[src/rtl/bus_cycle_sequencer_pkg.sv]
// Shared types for the PET bus cycle sequencer:
// slot identifiers, default slot lengths and address helpers.
package pet_bus_pkg;

    localparam int ADDR_WIDTH    = 17;
    localparam int VIDEO_LEN_DEF = 4;
    localparam int SPI_LEN_DEF   = 4;
    localparam int CPU_LEN_DEF   = 8;
    localparam int DEC_K         = 2;

    typedef enum logic [1:0] {
        SLOT_VIDEO = 2'd0,
        SLOT_SPI   = 2'd1,
        SLOT_CPU   = 2'd2
    } slot_t;

    typedef logic [ADDR_WIDTH-1:0] addr_t;

    typedef struct packed {
        logic active;
        logic wr;
    } acc_t;

    typedef struct packed {
        logic ram;
        logic io;
        logic ro;
    } sel_t;

    // 1KB of VRAM appears four times; fold the copies onto the first.
    function automatic addr_t mirror_fix(input addr_t a);
        addr_t r;
        r        = a;
        r[11:10] = 2'b00;
        return r;
    endfunction

endpackage

[src/rtl/bus_cycle_sequencer_slot_counter.sv]
// Bus cycle counter: tracks the cycle position and reports the
// current slot, slot-relative clock and slot/cycle boundaries.
module bus_slot_counter
    import pet_bus_pkg::*;
#(
    parameter int VIDEO_SLOT_LEN = VIDEO_LEN_DEF,
    parameter int SPI_SLOT_LEN   = SPI_LEN_DEF,
    parameter int CPU_SLOT_LEN   = CPU_LEN_DEF,
    parameter int CW = $clog2(VIDEO_SLOT_LEN + SPI_SLOT_LEN + CPU_SLOT_LEN)
) (
    input  logic          i_clk,
    input  logic          i_reset_n,
    output slot_t         o_slot,
    output logic [CW-1:0] o_k,
    output logic          o_start,
    output logic          o_last,
    output logic          o_cyc_last
);

    localparam int N = VIDEO_SLOT_LEN + SPI_SLOT_LEN + CPU_SLOT_LEN;

    localparam logic [CW-1:0] CNT_MAX = CW'(N - 1);
    localparam logic [CW-1:0] V_LAST  = CW'(VIDEO_SLOT_LEN - 1);
    localparam logic [CW-1:0] S_LAST  = CW'(SPI_SLOT_LEN - 1);
    localparam logic [CW-1:0] C_LAST  = CW'(CPU_SLOT_LEN - 1);

    logic [CW-1:0] r_cnt;
    logic [CW-1:0] r_k;
    slot_t         r_slot;

    logic [CW-1:0] w_k_last;
    slot_t         w_slot_nxt;
    logic          w_last;
    logic          w_cyc_last;

    always_comb begin
        w_k_last   = C_LAST;
        w_slot_nxt = SLOT_VIDEO;
        unique case (1'b1)
            (r_slot == SLOT_VIDEO): begin
                w_k_last   = V_LAST;
                w_slot_nxt = SLOT_SPI;
            end
            (r_slot == SLOT_SPI): begin
                w_k_last   = S_LAST;
                w_slot_nxt = SLOT_CPU;
            end
            default: begin
                w_k_last   = C_LAST;
                w_slot_nxt = SLOT_VIDEO;
            end
        endcase
    end

    assign w_last     = (r_k == w_k_last);
    assign w_cyc_last = (r_cnt == CNT_MAX);

    // The cycle wrap also re-aligns slot state to VIDEO.
    always_ff @(posedge i_clk or negedge i_reset_n) begin
        if (!i_reset_n) begin
            r_cnt  <= '0;
            r_k    <= '0;
            r_slot <= SLOT_VIDEO;
        end else if (w_cyc_last) begin
            r_cnt  <= '0;
            r_k    <= '0;
            r_slot <= SLOT_VIDEO;
        end else begin
            r_cnt <= r_cnt + CW'(1);
            if (w_last) begin
                r_k    <= '0;
                r_slot <= w_slot_nxt;
            end else begin
                r_k <= r_k + CW'(1);
            end
        end
    end

    assign o_slot     = r_slot;
    assign o_k        = r_k;
    assign o_start    = (r_k == '0);
    assign o_last     = w_last;
    assign o_cyc_last = w_cyc_last;

endmodule

[src/rtl/bus_cycle_sequencer.sv]
// Time-slices the 17-bit bus between video, SPI bridge and 6502 CPU.
// Define WRITE_PROTECT_EN to drop RAM writes into the ROM region.
module bus_cycle_sequencer
    import pet_bus_pkg::*;
#(
    parameter int VIDEO_SLOT_LEN = VIDEO_LEN_DEF,
    parameter int SPI_SLOT_LEN   = SPI_LEN_DEF,
    parameter int CPU_SLOT_LEN   = CPU_LEN_DEF
) (
    input  logic        clk,
    input  logic        reset_n,
    input  logic [15:0] cpu_addr,
    input  logic        cpu_rw,
    output logic        cpu_clk_en,
    input  logic        spi_req,
    input  logic [16:0] spi_addr,
    input  logic        spi_we,
    output logic        spi_ack,
    input  logic [16:0] video_addr,
    output logic        video_strobe,
    output logic [16:0] bus_addr,
    input  logic        ram_enable,
    input  logic        is_readonly,
    input  logic        is_mirrored,
    input  logic        io_enable,
    output logic        ram_oe_n,
    output logic        ram_we_n,
    output logic        io_strobe
);

    localparam int N  = VIDEO_SLOT_LEN + SPI_SLOT_LEN + CPU_SLOT_LEN;
    localparam int CW = $clog2(N);

    localparam logic [CW-1:0] K_DEC = CW'(DEC_K);

`ifdef WRITE_PROTECT_EN
    localparam logic WP = 1'b1;
`else
    localparam logic WP = 1'b0;
`endif

    slot_t         w_slot;
    logic [CW-1:0] w_k;
    logic          w_start;
    logic          w_last;
    logic          w_cyc_last;

    bus_slot_counter #(
        .VIDEO_SLOT_LEN (VIDEO_SLOT_LEN),
        .SPI_SLOT_LEN   (SPI_SLOT_LEN),
        .CPU_SLOT_LEN   (CPU_SLOT_LEN),
        .CW             (CW)
    ) u_cnt (
        .i_clk      (clk),
        .i_reset_n  (reset_n),
        .o_slot     (w_slot),
        .o_k        (w_k),
        .o_start    (w_start),
        .o_last     (w_last),
        .o_cyc_last (w_cyc_last)
    );

    addr_t r_bus_addr;
    acc_t  r_acc;
    sel_t  r_sel;
    logic  r_oe_n;
    logic  r_we_n;
    logic  r_io;
    logic  r_ack;
    logic  r_vs;
    logic  r_clk_en;

    addr_t w_src_addr;
    acc_t  w_src_acc;
    sel_t  w_sel;
    logic  w_dec;
    logic  w_client;
    logic  w_rd_win;
    logic  w_wr_win;
    logic  w_ram_acc;
    logic  w_rd_go;
    logic  w_wr_go;
    logic  w_io_go;

    // An idle SPI slot keeps the previous address on the bus.
    always_comb begin
        w_src_addr = r_bus_addr;
        w_src_acc  = acc_t'{active: 1'b1, wr: 1'b0};
        unique case (1'b1)
            (w_slot == SLOT_VIDEO): begin
                w_src_addr = video_addr;
            end
            (w_slot == SLOT_SPI): begin
                w_src_acc = acc_t'{active: spi_req, wr: spi_we};
                if (spi_req) begin
                    w_src_addr = spi_addr;
                end
            end
            default: begin
                w_src_addr = {1'b0, cpu_addr};
                w_src_acc  = acc_t'{active: 1'b1, wr: ~cpu_rw};
            end
        endcase
    end

    // Decoder selects are live at k=2 and held for the slot remainder.
    assign w_dec = (w_k == K_DEC);
    assign w_sel = w_dec ? sel_t'{ram: ram_enable,
                                  io:  io_enable,
                                  ro:  is_readonly}
                         : r_sel;

    assign w_client  = (w_slot != SLOT_VIDEO);
    assign w_rd_win  = (w_k >= K_DEC);
    assign w_wr_win  = w_rd_win & ~w_last;
    assign w_ram_acc = r_acc.active & w_sel.ram & ~w_sel.io;

    assign w_rd_go = w_ram_acc & ~r_acc.wr & w_rd_win;
    assign w_wr_go = w_ram_acc & r_acc.wr & w_client
                   & w_wr_win & ~(WP & w_sel.ro);
    assign w_io_go = w_dec & r_acc.active & w_client & io_enable;

    always_ff @(posedge clk or negedge reset_n) begin
        if (!reset_n) begin
            r_bus_addr <= '0;
            r_acc      <= '0;
            r_sel      <= '0;
            r_oe_n     <= 1'b1;
            r_we_n     <= 1'b1;
            r_io       <= 1'b0;
            r_ack      <= 1'b0;
            r_vs       <= 1'b0;
            r_clk_en   <= 1'b0;
        end else begin
            if (w_start) begin
                r_bus_addr <= w_src_addr;
                r_acc      <= w_src_acc;
            end else if (w_dec && r_acc.active && is_mirrored) begin
                r_bus_addr <= mirror_fix(r_bus_addr);
            end
            if (w_dec) begin
                r_sel <= w_sel;
            end
            r_oe_n   <= ~w_rd_go;
            r_we_n   <= ~w_wr_go;
            r_io     <= w_io_go;
            r_ack    <= (w_slot == SLOT_SPI) & w_last & r_acc.active;
            r_vs     <= (w_slot == SLOT_VIDEO) & w_last;
            r_clk_en <= w_cyc_last;
        end
    end

    assign bus_addr     = r_bus_addr;
    assign ram_oe_n     = r_oe_n;
    assign ram_we_n     = r_we_n;
    assign io_strobe    = r_io;
    assign spi_ack      = r_ack;
    assign video_strobe = r_vs;
    assign cpu_clk_en   = r_clk_en;

endmodule

[config.mk]
export PLATFORM = ihp-sg13g2
export DESIGN_NAME = bus_cycle_sequencer
export DESIGN_NICKNAME = d
export VERILOG_FILES = /design/src/rtl/bus_cycle_sequencer_pkg.sv /design/src/rtl/bus_cycle_sequencer_slot_counter.sv /design/src/rtl/bus_cycle_sequencer.sv
export SDC_FILE = /design/constraint.sdc
export NUM_CORES = 1
export LEC_CHECK = 0
export BUFFER_PORTS_ARGS = -buffer_cell sg13g2_buf_4
export CAP_MARGIN = 25
export CORE_MARGIN = 20
export CORE_UTILIZATION = 40
export CTS_CLUSTER_DIAMETER = 60
export DETAILED_ROUTE_END_ITERATION = 7
export PLACE_DENSITY = 0.74
export SLEW_MARGIN = 10
export SYNTH_ARGS = -nofsm -noshare
export SYNTH_HDL_FRONTEND = slang
export SYNTH_SLANG_ARGS = --single-unit
[constraint.sdc]
create_clock -name clk -period 0.85 [get_ports clk]
set_input_delay 0.1275 -clock clk [delete_from_list [all_inputs] [get_ports clk]]
set_output_delay 0.1275 -clock clk [all_outputs]
set_load 0.01 [all_outputs]
==> metrics.md, run 1 <==
| Metric | Value |
|---|---|
| Result of the run | `complete, but fails checks` |
| Failing checks | `negative setup slack` |
| Final setup violation count | `25` |
| TritonCTS sink count | `37` |
| Worst VDD drop | `0.00460 V` |
| Crit path capture type | `flip-flop` |
| CTS root buffer | `sg13g2_buf_4` |
| FF/Latch Area | `0.00182 mm2` |
| CTS H-tree lvls | `3` |
| Part of the Yosys area used for sequential elements | `53.5%` |
| TritonCTS clock tree | `done` |
| Timing-limited maximum frequency | `0.988 GHz` |
| Cell area after synthesis | `0.00339 mm2` |
| Filler cell count in the final layout | `415` |
| CTS Buf Count | `9` |
| Avg Inst Size Synth | `17.7 um2` |
| Final routed wire length divided by cell count | `25.3 um` |
| Worst Hold Class | `primary input to flip-flop` |
| Worst setup skew after layout | `0.00652 ns` |
| First-pass GRT wire length | `12.3 mm` |
| Die height | `132 um` |
| Category of the critical setup timing path | `flip-flop to flip-flop` |
| All-layer global routing usage | `6.67%` |
| Placeable core region | `0.00797 mm2` |
| Synth warn | `1` |
| Residual antenna-violating net count after detailed routing | `0` |
| Post-route fraction of the period consumed by the critical path | `119%` |
| Num ports | `82` |
| Data arrival at the endpoint of the critical path | `1.12 ns` |
| Post-route DRC violation count | `0` |
| Vias | `1692` |
| Tapcell count | `0` |
| Post-detailed-route via-to-cell ratio | `5.22` |
| Pin count of the biggest net entering global routing | `9` |
| Reg-to-reg slack, setup | `-0.16 ns` |
| Cts hold-fix bufs | `0` |
| Final critical-path setup slack | `-0.162 ns` |
| Library cells used by synthesis | `24` |
| Routed wire length on Metal3 | `3.24 mm` |
| Final cell area excluding filler cells | `0.00515 mm2` |
| Net count of the finished layout | `378` |
| Pins Over Slew Limit | `0` |
| Total power per unit cell area | `686 mW/mm2` |
| Pins over their fanout limit | `0` |
| I/O Buffers | `80` |
| Syn_nets | `250` |
| Count of state elements after synthesis | `37` |
| Data required, critical path | `0.96 ns` |
| Final wirelength | `8.20 mm` |
| Critical path launch point type | `flip-flop` |
| Antenna violations before repair | `0` |
| Final core utilization | `64.6%` |
| Number of hold-slack violations in the final timing report | `0` |
| Post-layout instance count excluding filler cells | `324` |
| Fraction of layout cells with a size suffix above 1 | `38.6%` |
| Multi-input gate area | `0.00143 mm2` |
| CP Max Fanout | `5` |
| Maxcap violations | `0` |
| Wire length on Metal4 | `139 um` |
| Total power consumption of the routed design | `0.00353 W` |
| Post-CTS clock slew at the launch and capture registers of the worst setup and hold paths | `0.04 ns` |
| DRT Metal2 WL | `4.82 mm` |
| Horizontal die dimension | `132 um` |
| Std-Cell Rows | `23` |
| Ant. Diodes | `0` |
| Transition time at the pin with the least slew margin | `0.223 ns` |
| Placed cell area | `0.00484 mm2` |
| Initial standard-cell utilization of the core | `42.5%` |
| Weighted congestion reported at the end of routability-driven placement | `0.560` |
| Post-Place Cells | `302` |
| HPWL after detailed placement | `6.53 mm` |
| Buffers from clock root to sink, at most | `2` |
| Initial drt markers | `79` |
| Vias in the first global route | `1827` |
| Insertion delay to the later sink of the worst-skew pair | `0.23 ns` |
| Post-synthesis to final-layout area growth | `51.9%` |
| Synthesized netlist cell count | `191` |
| Total congestion overflow | `0` |
| Static Leak | `217 nW` |
| Relative slew margins | `91.1%` |
| Most common library cell in the layout ignoring fill and taps | `sg13g2_buf_4` |
| Setup repair after global routing missed its margin | `true` |
| Most used cells in the layout excluding fill and tap cells | `91 x sg13g2_buf_4, 33 x sg13g2_dfrbpq_1, 30 x sg13g2_buf_1` |
| Die area | `0.0174 mm2` |
| First-pass iteration count of the detailed router | `6` |
| Final Critical Period | `1.01 ns` |
-- timing repair --
item / CTS / global route
endpoints found under the setup margin: 23 / 30
pin swaps: 7 / 5
resized for setup: 8 / 11
setup buffers: 6 / 2
-- cell families (layout without fill, tap and decap cells) --
logic type / count (synthesis) / count (layout) / share of synthesized area [%]
xor gates and xnor gates: 7 / 7 / 3.00
AOI/OAI and AO/OA: 43 / 43 / 11.9
and+or+nand+nor: 66 / 66 / 17.1
buffers and inverters: 21 / 154 / 5.35
muxes: 17 / 17 / 9.10
DFF: 37 / 37 / 53.5
-- sequential cells by signal, summed over array words and instances, names as in the netlist --
signal	count
ram_oe_n	1
io_strobe	1
u_cnt.r_cnt	4
cpu_clk_en	1
r_sel	2
spi_ack	1
video_strobe	1
ram_we_n	1
bus_addr	17
u_cnt.o_slot	2
r_acc	2
u_cnt.o_k	4
-- per-layer routing --
layer / track usage (%) / vias up / share of wire [%]
Metal5: 0 / - / 0
Metal3: 9.25 / 30 / 40
Metal4: 0 / 0 / 1.7
Metal1: - / 938 / -
Metal2: 18.7 / 724 / 59
-- metrics by stage --
| stage | TNS [ns] | hold WS, ns | worst slack (ns) |
|---|---|---|---|
| 2_1_floorplan | -0.555 | 0.225 | -0.0375 |
| 3_3_place_gp | -0.746 | 0.272 | -0.0583 |
| 3_5_place_dp | -1.60 | 0.273 | -0.103 |
| 4_1_cts | -1.75 | 0.0937 | -0.114 |
| 5_1_grt | -3.88 | 0.0967 | -0.207 |
| 6_report | -2.24 | 0.0986 | -0.162 |
-- critical path: stages, from the launching register on --
cell and delay (ns):
sg13g2_dfrbpq_2 0.21, sg13g2_buf_1 0.09, sg13g2_nor3_2 0.10, sg13g2_buf_2 0.12
sg13g2_nand4_1 0.14, sg13g2_a22oi_1 0.13, sg13g2_and2_1 0.11
-- power by group --
| part | internal [W] | switching (W) |
|---|---|---|
| Combinational | 0.000213 | 0.0000930 |
| Clock | 0.000451 | 0.000410 |
| Sequential | 0.00235 | 0.0000160 |
-- synth_stat cells (all sizes together) --
library cell / instances / area (um2)
a21o: 3 / 38.1
a21oi: 17 / 154
a22oi: 2 / 21.7
and2: 2 / 18.1
and3: 1 / 12.7
buf: 11 / 127
dfrbpq: 37 / 1810
inv: 10 / 54.4
mux2: 17 / 308
nand2: 20 / 145
nand2b: 5 / 45.4
nand3: 5 / 45.4
nand4: 2 / 21.8
nor2: 6 / 43.5
nor2b: 17 / 154
nor3: 6 / 61.7
nor4: 2 / 32.7
o21ai: 21 / 191
xnor2: 3 / 43.5
xor2: 4 / 58.1
-- area by class of cell --
| class | count | share of cell area (%) |
|---|---|---|
| clock buffer | 13 | 3.10 |
| clock inverter | 3 | 0.317 |
| inverter | 10 | 1.09 |
| multi-input combinational | 133 | 27.8 |
| sequential | 37 | 35.4 |
| timing repair buffer | 128 | 32.3 |
-- worst paths after layout --
path	startpoint	to	depth (start not counted)
setup / recovery	u_cnt.o_k[0]$_DFF_PN0_	ram_oe_n$_DFF_PN1_	6
hold / removal	io_enable	io_strobe$_DFF_PN0_	3
setup reg to reg	u_cnt.o_k[0]$_DFF_PN0_	ram_oe_n$_DFF_PN1_	6
hold reg to reg	u_cnt.r_cnt[1]$_DFF_PN0_	u_cnt.r_cnt[1]$_DFF_PN0_	1
max in group asynchronous	reset_n	r_sel[1]$_DFFE_PN0P_	2
min in group asynchronous	reset_n	ram_we_n$_DFF_PN1_	1
Note: power is estimated with default switching activity, not from simulation.
==> run 2: changes to the inputs <==
Settings changed: ABC_AREA from default to 1.
==> metrics.md, run 2 <==
| Metric | Value |
|---|---|
| Placeable core region | `0.00797 mm2 (unchanged)` |
| Total congestion overflow | `0 (unchanged)` |
| Part of the Yosys area used for sequential elements | `53.4% (was 53.5%)` |
| Avg Inst Size Synth | `15.7 um2 (was 17.7 um2)` |
| Synth warn | `1 (unchanged)` |
| Portion of synthesized cell area occupied by the leading cell type | `53.4% (was 53.5%)` |
| CP Max Fanout | `4 (was 5)` |
| I/O Buffers | `80 (unchanged)` |
| Std-Cell Rows | `23 (unchanged)` |
| Num ports | `82 (unchanged)` |
| Total Neg Setup Slack | `-0.428 ns (was -2.24 ns)` |
| Vias in the first global route | `1989 (was 1827)` |
| Synthesized netlist cell count | `217 (was 191)` |
| Total power per unit cell area | `642 mW/mm2 (was 686 mW/mm2)` |
| Data required, critical path | `0.94 ns (was 0.96 ns)` |
| Most used cell, CP | `sg13g2_buf_1` |
| Static Leak | `205 nW (was 217 nW)` |
| Failing checks | `negative setup slack (unchanged)` |
| Post-route DRC violation count | `0 (unchanged)` |
| Result of the run | `complete, but fails checks (unchanged)` |
| TritonCTS sink count | `37 (unchanged)` |
| Most frequent cells after synthesis | `67 x sg13g2_nand2_1, 37 x sg13g2_dfrbpq_1, 20 x sg13g2_a21oi_1, 20 x sg13g2_nor2_1 (was 37 x sg13g2_dfrbpq_1, 21 x sg13g2_o21ai_1, 20 x sg13g2_nand2_1)` |
| Main flop type after synthesis | `sg13g2_dfrbpq_1 (unchanged)` |
| Residual antenna-violating net count after detailed routing | `0 (unchanged)` |
| Total power consumption of the routed design | `0.00355 W (was 0.00353 W)` |
| Post-detailed-route via-to-cell ratio | `5.16 (was 5.22)` |
| CP Cell Sequence | `buf_1, nor2_2, nand3_1, buf_1, nor3_2 (was buf_1, nor3_2, buf_2, nand4_1, a22oi_1, and2_1)` |
| Final setup violation count | `24 (was 25)` |
| Library cells used by synthesis | `23 (was 24)` |
| Final wirelength | `8.57 mm (was 8.20 mm)` |
| Critical path launch point type | `flip-flop (unchanged)` |
| Final core utilization | `69.4% (was 64.6%)` |
| Die area | `0.0175 mm2 (was 0.0174 mm2)` |
| Syn_nets | `276 (was 250)` |
| Timing-limited maximum frequency | `1.11 GHz (was 0.988 GHz)` |
| Vias | `1867 (was 1692)` |
| Weighted congestion reported at the end of routability-driven placement | `0.532 (was 0.560)` |
| Final Critical Period | `0.898 ns (was 1.01 ns)` |
| Initial standard-cell utilization of the core | `42.6% (was 42.5%)` |
| Reg-to-reg slack, setup | `-0.05 ns (was -0.16 ns)` |
| Transition time at the pin with the least slew margin | `0.168 ns (was 0.223 ns)` |
| Initial drt markers | `152 (was 79)` |
| All-layer global routing usage | `6.87% (was 6.67%)` |
| CTS Buf Count | `9 (unchanged)` |
| Maxcap violations | `0 (unchanged)` |
| Worst VDD drop | `0.00685 V (was 0.00460 V)` |
| Post-CTS clock slew at the launch and capture registers of the worst setup and hold paths | `0.04 ns (about the same)` |
| Pins Over Slew Limit | `0 (unchanged)` |
| Pin count of the biggest net entering global routing | `9 (unchanged)` |
| Horizontal die dimension | `132 um (about the same)` |
| Final critical-path setup slack | `-0.0485 ns (was -0.162 ns)` |
| Post-layout instance count excluding filler cells | `362 (was 324)` |
| Max FFs per register | `17 (unchanged)` |
| Worst hold slack | `0.0992 ns (was 0.0986 ns)` |
| Most used cells in the layout excluding fill and tap cells | `89 x sg13g2_buf_4, 58 x sg13g2_nand2_1, 39 x sg13g2_buf_1 (was 91 x sg13g2_buf_4, 33 x sg13g2_dfrbpq_1, 30 x sg13g2_buf_1)` |
| Largest stage delay, worst path | `0.21 ns (about the same)` |
| Largest cells by area after synthesis | `sg13g2_dfrbpq_1 53%, sg13g2_nand2_1 14%, sg13g2_a21oi_2 5.6% (was sg13g2_dfrbpq_1 53%, sg13g2_mux2_1 9.1%, sg13g2_o21ai_1 5.6%)` |
| Net count of the finished layout | `416 (was 378)` |
| Final routed wire length divided by cell count | `23.7 um (was 25.3 um)` |
| Tapcell count | `0 (unchanged)` |
| CTS H-tree lvls | `3 (unchanged)` |
| First-pass GRT wire length | `13.1 mm (was 12.3 mm)` |
| Category of the critical setup timing path | `flip-flop to flip-flop (unchanged)` |
| Ant. Diodes | `0 (unchanged)` |
| Post-route fraction of the period consumed by the critical path | `106% (was 119%)` |
| First-pass iteration count of the detailed router | `4 (was 6)` |
| CTS root buffer | `sg13g2_buf_4 (unchanged)` |
| Worst Hold Class | `primary input to flip-flop (unchanged)` |
| Post-Place Cells | `334 (was 302)` |
| Worst setup skew after layout | `0.00734 ns (was 0.00652 ns)` |
| Cell area after synthesis | `0.00340 mm2 (was 0.00339 mm2)` |
| Crit path capture type | `flip-flop (unchanged)` |
| TritonCTS clock tree | `done (unchanged)` |
| Insertion delay to the later sink of the worst-skew pair | `0.22 ns (was 0.23 ns)` |
| Antenna violations before repair | `0 (unchanged)` |
| Most common library cell in the layout ignoring fill and taps | `sg13g2_buf_4 (unchanged)` |
| Count of state elements after synthesis | `37 (unchanged)` |
| Cts hold-fix bufs | `0 (unchanged)` |
| Post-synthesis to final-layout area growth | `62.8% (was 51.9%)` |
| Critical Path Slowest Stage Cell | `sg13g2_dfrbpq_2 (unchanged)` |
| Most common cell in the synthesized netlist | `sg13g2_nand2_1 (was sg13g2_dfrbpq_1)` |
| Die height | `132 um (about the same)` |
| Buffers from clock root to sink, at most | `2 (unchanged)` |
| Relative slew margins | `93.3% (was 91.1%)` |
| Setup repair after global routing missed its margin | `true (unchanged)` |
| Cell accounting for the most synthesized area | `sg13g2_dfrbpq_1 (unchanged)` |
| Fraction of layout cells with a size suffix above 1 | `48.1% (was 38.6%)` |
| HPWL after detailed placement | `6.62 mm (was 6.53 mm)` |
| Number of hold-slack violations in the final timing report | `0 (unchanged)` |
| Data arrival at the endpoint of the critical path | `0.99 ns (was 1.12 ns)` |
| Pins over their fanout limit | `0 (unchanged)` |
==> run 2: repair_timing <==
item	CTS	global route
setup buffers	8	5
pin swaps	6	11
gates resized for setup	23	30
setup endpoints to repair	23	32
endpoints found under the hold margin	0	0
==> run 2: kinds of logic after synthesis <==
group	share of synthesized area, %
XOR/XNOR	1.71
buffers and inverters	5.45
flip-flops	53.4
AO/OA/AOI/OAI	11.8
AND/OR/NAND/NOR	27.7
==> run 2: path summary, 6_finish.rpt <==
check | startpoint | endpoint | cells after the start
max | u_cnt.o_k[0]$_DFF_PN0_ | io_strobe$_DFF_PN0_ | 5
max in group asynchronous | reset_n | cpu_clk_en$_DFF_PN0_ | 3
min | video_addr[7] | bus_addr[7]$_DFFE_PN0P_ | 3
max reg2reg | u_cnt.o_k[0]$_DFF_PN0_ | io_strobe$_DFF_PN0_ | 5
min in group asynchronous | reset_n | bus_addr[6]$_DFFE_PN0P_ | 1
min reg2reg | u_cnt.r_cnt[1]$_DFF_PN0_ | u_cnt.r_cnt[1]$_DFF_PN0_ | 1
==> run 2: report_power, final <==
part	internal [W]	switching, W
Clock	0.000451	0.000420
Sequential	0.00235	0.0000184
Combinational	0.000203	0.000104
==> run 2: layout make-up <==
type | instances | area [um2]
Inverter | 14 | 81.6
Sequential cell | 37 | 1820
Timing Repair Buffer | 137 | 1910
Multi-Input combinational cell | 158 | 1530
Clock buffer | 13 | 160
Clock inverter | 3 | 16.3
Fill cell | 379 | 2440
==> run 2: worst max-delay path, delay by kind of cell, from the launching register on <==
kind,cells,cell delay (ns)
flops,1,0.21
simple gates,3,0.35
buf+inv,2,0.20
==> run 2: stage by stage <==
stage	worst slack, ns	cell area (um2)
global route	-0.104	5530
detailed placement	-0.0871	4950
floorplan	-0.101	3410
global placement	-0.0618	4950
finish	-0.0485	5530
CTS	-0.0217	5330
==> run 2: metal layers <==
metal / wire [um] / global-route usage, % / up-vias
Metal3: 3390 / 9.91 / 35
Metal2: 4930 / 18.6 / 818
Metal4: 247 / 0.108 / 0
Metal1: - / - / 1014
Metal5: 0 / 0 / -
==> run 3: changes to the inputs <==
Settings changed: CORE_MARGIN 20 to 17.
==> metrics.md, run 3 (same netlist as run 2, synthesis figures left out) <==
| Metric | Value |
|---|---|
| Result of the run | `complete, but fails checks (unchanged)` |
| Failing checks | `negative setup slack (unchanged)` |
| Final routed wire length divided by cell count | `22.6 um (was 23.7 um)` |
| TritonCTS clock tree | `done (unchanged)` |
| Vias in the first global route | `1887 (was 1989)` |
| Final setup violation count | `24 (unchanged)` |
| Cts hold-fix bufs | `0 (unchanged)` |
| Insertion delay to the later sink of the worst-skew pair | `0.23 ns (was 0.22 ns)` |
| First-pass GRT wire length | `12.3 mm (was 13.1 mm)` |
| Crit path capture type | `flip-flop (unchanged)` |
| Die height | `126 um (was 132 um)` |
| Initial drt markers | `70 (was 152)` |
| CTS root buffer | `sg13g2_buf_4 (unchanged)` |
| Initial standard-cell utilization of the core | `42.6% (unchanged)` |
| TritonCTS sink count | `37 (unchanged)` |
| Fraction of layout cells with a size suffix above 1 | `46.5% (was 48.1%)` |
| Most common library cell in the layout ignoring fill and taps | `sg13g2_buf_4 (unchanged)` |
| Relative slew margins | `92.0% (was 93.3%)` |
| Setup repair after global routing missed its margin | `true (unchanged)` |
| Post-CTS clock slew at the launch and capture registers of the worst setup and hold paths | `0.04 ns (about the same)` |
| Pin count of the biggest net entering global routing | `9 (unchanged)` |
| Ant. Diodes | `0 (unchanged)` |
| Worst setup skew after layout | `0.00878 ns (was 0.00734 ns)` |
| Weighted congestion reported at the end of routability-driven placement | `0.528 (was 0.532)` |
| Most used cells in the layout excluding fill and tap cells | `91 x sg13g2_buf_4, 58 x sg13g2_nand2_1, 37 x sg13g2_buf_1 (was 89 x sg13g2_buf_4, 58 x sg13g2_nand2_1, 39 x sg13g2_buf_1)` |
| Tapcell count | `0 (unchanged)` |
| Vias | `1806 (was 1867)` |
| Category of the critical setup timing path | `flip-flop to flip-flop (unchanged)` |
| CTS Buf Count | `9 (unchanged)` |
| Launch point of the worst reg-to-reg path | `u_cnt.o_k[3]$_DFF_PN0_ (was u_cnt.o_k[0]$_DFF_PN0_)` |
| Static Leak | `209 nW (was 205 nW)` |
| Final wirelength | `8.07 mm (was 8.57 mm)` |
| Final critical-path setup slack | `-0.0759 ns (was -0.0485 ns)` |
| Buffers from clock root to sink, at most | `2 (unchanged)` |
| CP Max Fanout | `8 (was 4)` |
| Post-Place Cells | `335 (was 334)` |
| Filler cell count in the final layout | `392 (was 379)` |
| Reg-to-reg slack, setup | `-0.08 ns (was -0.05 ns)` |
| Worst hold slack | `0.104 ns (was 0.0992 ns)` |
| Post-route DRC violation count | `0 (unchanged)` |
| Worst r2r dst | `bus_addr[13]$_DFFE_PN0P_ (was io_strobe$_DFF_PN0_)` |
| Number of hold-slack violations in the final timing report | `0 (unchanged)` |
| Post-layout instance count excluding filler cells | `357 (was 362)` |
| Maxcap violations | `0 (unchanged)` |
| Final core utilization | `68.0% (was 69.4%)` |
| Total power per unit cell area | `650 mW/mm2 (was 642 mW/mm2)` |
| Std-Cell Rows | `23 (unchanged)` |
| Data required, critical path | `0.96 ns (was 0.94 ns)` |
| I/O Buffers | `80 (unchanged)` |
| Pins Over Slew Limit | `0 (unchanged)` |
| Launching instance or port of the critical path | `u_cnt.o_k[3]$_DFF_PN0_ (was u_cnt.o_k[0]$_DFF_PN0_)` |
| Residual antenna-violating net count after detailed routing | `0 (unchanged)` |
| All-layer global routing usage | `7.09% (was 6.87%)` |
| CTS H-tree lvls | `3 (unchanged)` |
| Post-synthesis to final-layout area growth | `59.6% (was 62.8%)` |
| Critical path launch point type | `flip-flop (unchanged)` |
| Timing-limited maximum frequency | `1.08 GHz (was 1.11 GHz)` |
| HPWL after detailed placement | `6.41 mm (was 6.62 mm)` |
| Placeable core region | `0.00797 mm2 (unchanged)` |
| Post-route fraction of the period consumed by the critical path | `109% (was 106%)` |
| Worst Hold Class | `primary input to flip-flop (unchanged)` |
| First-pass iteration count of the detailed router | `4 (unchanged)` |
| Die area | `0.0159 mm2 (was 0.0175 mm2)` |
| Net count of the finished layout | `411 (was 416)` |
| Final Critical Period | `0.926 ns (was 0.898 ns)` |
| Antenna violations before repair | `0 (unchanged)` |
| Pins over their fanout limit | `0 (unchanged)` |
| Num ports | `82 (unchanged)` |
| Logic depth of the worst register-to-register path | `8 (was 5)` |
| Horizontal die dimension | `126 um (was 132 um)` |
| Post-detailed-route via-to-cell ratio | `5.06 (was 5.16)` |
| Data arrival at the endpoint of the critical path | `1.03 ns (was 0.99 ns)` |
| Total congestion overflow | `0 (unchanged)` |
| Destination of the critical timing path | `bus_addr[13]$_DFFE_PN0P_ (was io_strobe$_DFF_PN0_)` |
| Max FFs per register | `17 (unchanged)` |
| Worst VDD drop | `0.00876 V (was 0.00685 V)` |
| Transition time at the pin with the least slew margin | `0.201 ns (was 0.168 ns)` |
-- run 3: cell types whose count changed in the layout (fill, tap and decap cells not counted), sizes merged --
cell	change
buf	-5
-- run 3: power breakdown --
group | internal [W] | switching [W]
registers | 0.00235 | 0.0000178
logic | 0.000201 | 0.000101
clock network | 0.000451 | 0.000402
-- run 3: stage by stage --
stage / area (um2) / setup TNS (ns) / total power, W / worst slack, ns
finish: 5420 / -1.12 / 0.00352 / -0.0759
detailed placement: 4930 / -1.78 / 0.00269 / -0.0984
global route: 5420 / -2.85 / 0.00365 / -0.148
global placement: 4930 / -0.928 / 0.00268 / -0.0577
floorplan: 3410 / -1.61 / 0.00245 / -0.101
CTS: 5380 / -0.961 / 0.00355 / -0.0660
-- run 3: worst min path at each step --
stage / start / endpoint / slack, ns / depth (start not counted)
2_1_floorplan: reset_n / bus_addr[0]$_DFFE_PN0P_ / 0.22 / 0
3_3_place_gp: u_cnt.r_cnt[0]$_DFF_PN0_ / u_cnt.r_cnt[0]$_DFF_PN0_ / 0.26 / 1
3_5_place_dp: u_cnt.r_cnt[0]$_DFF_PN0_ / u_cnt.r_cnt[0]$_DFF_PN0_ / 0.26 / 1
4_1_cts: reset_n / u_cnt.o_slot[1]$_DFFE_PN0P_ / 0.1 / 1
5_1_grt: reset_n / u_cnt.o_slot[1]$_DFFE_PN0P_ / 0.09 / 1
6_report: io_enable / io_strobe$_DFF_PN0_ / 0.10 / 3
-- run 3: metal layers --
| metal | GRT usage [%] | up-vias | wire, um |
|---|---|---|---|
| Metal5 | 0 | - | 0 |
| Metal4 | 0 | 0 | 46 |
| Metal3 | 10.7 | 20 | 3240 |
| Metal2 | 18.6 | 783 | 4780 |
| Metal1 | - | 1003 | - |
-- run 3: final cells by class --
| cell class | instances | area, um2 | area share (%) |
|---|---|---|---|
| clock buffers | 13 | 160 | 2.95 |
| flip-flops and latches | 37 | 1820 | 33.6 |
| inverters | 14 | 83.5 | 1.54 |
| clock inverters | 3 | 16.3 | 0.301 |
| repair buffers | 132 | 1830 | 33.8 |
| multi-input cells | 158 | 1510 | 27.9 |
-- run 3: repair_timing --
action,CTS,global route
endpoints found under the setup margin,26,29
setup buffers,6,1
pin swaps,5,4
gates resized for setup,39,5
-- run 3: critical path, cell delays in order (launching register included) --
cell and delay (ns):
sg13g2_dfrbpq_2 0.19, sg13g2_nor2_2 0.06, sg13g2_nor2b_2 0.12, sg13g2_inv_2 0.04, sg13g2_nor2_2 0.11, sg13g2_buf_8 0.13
sg13g2_buf_16 0.08, sg13g2_nor2_2 0.03, sg13g2_a21oi_2 0.06
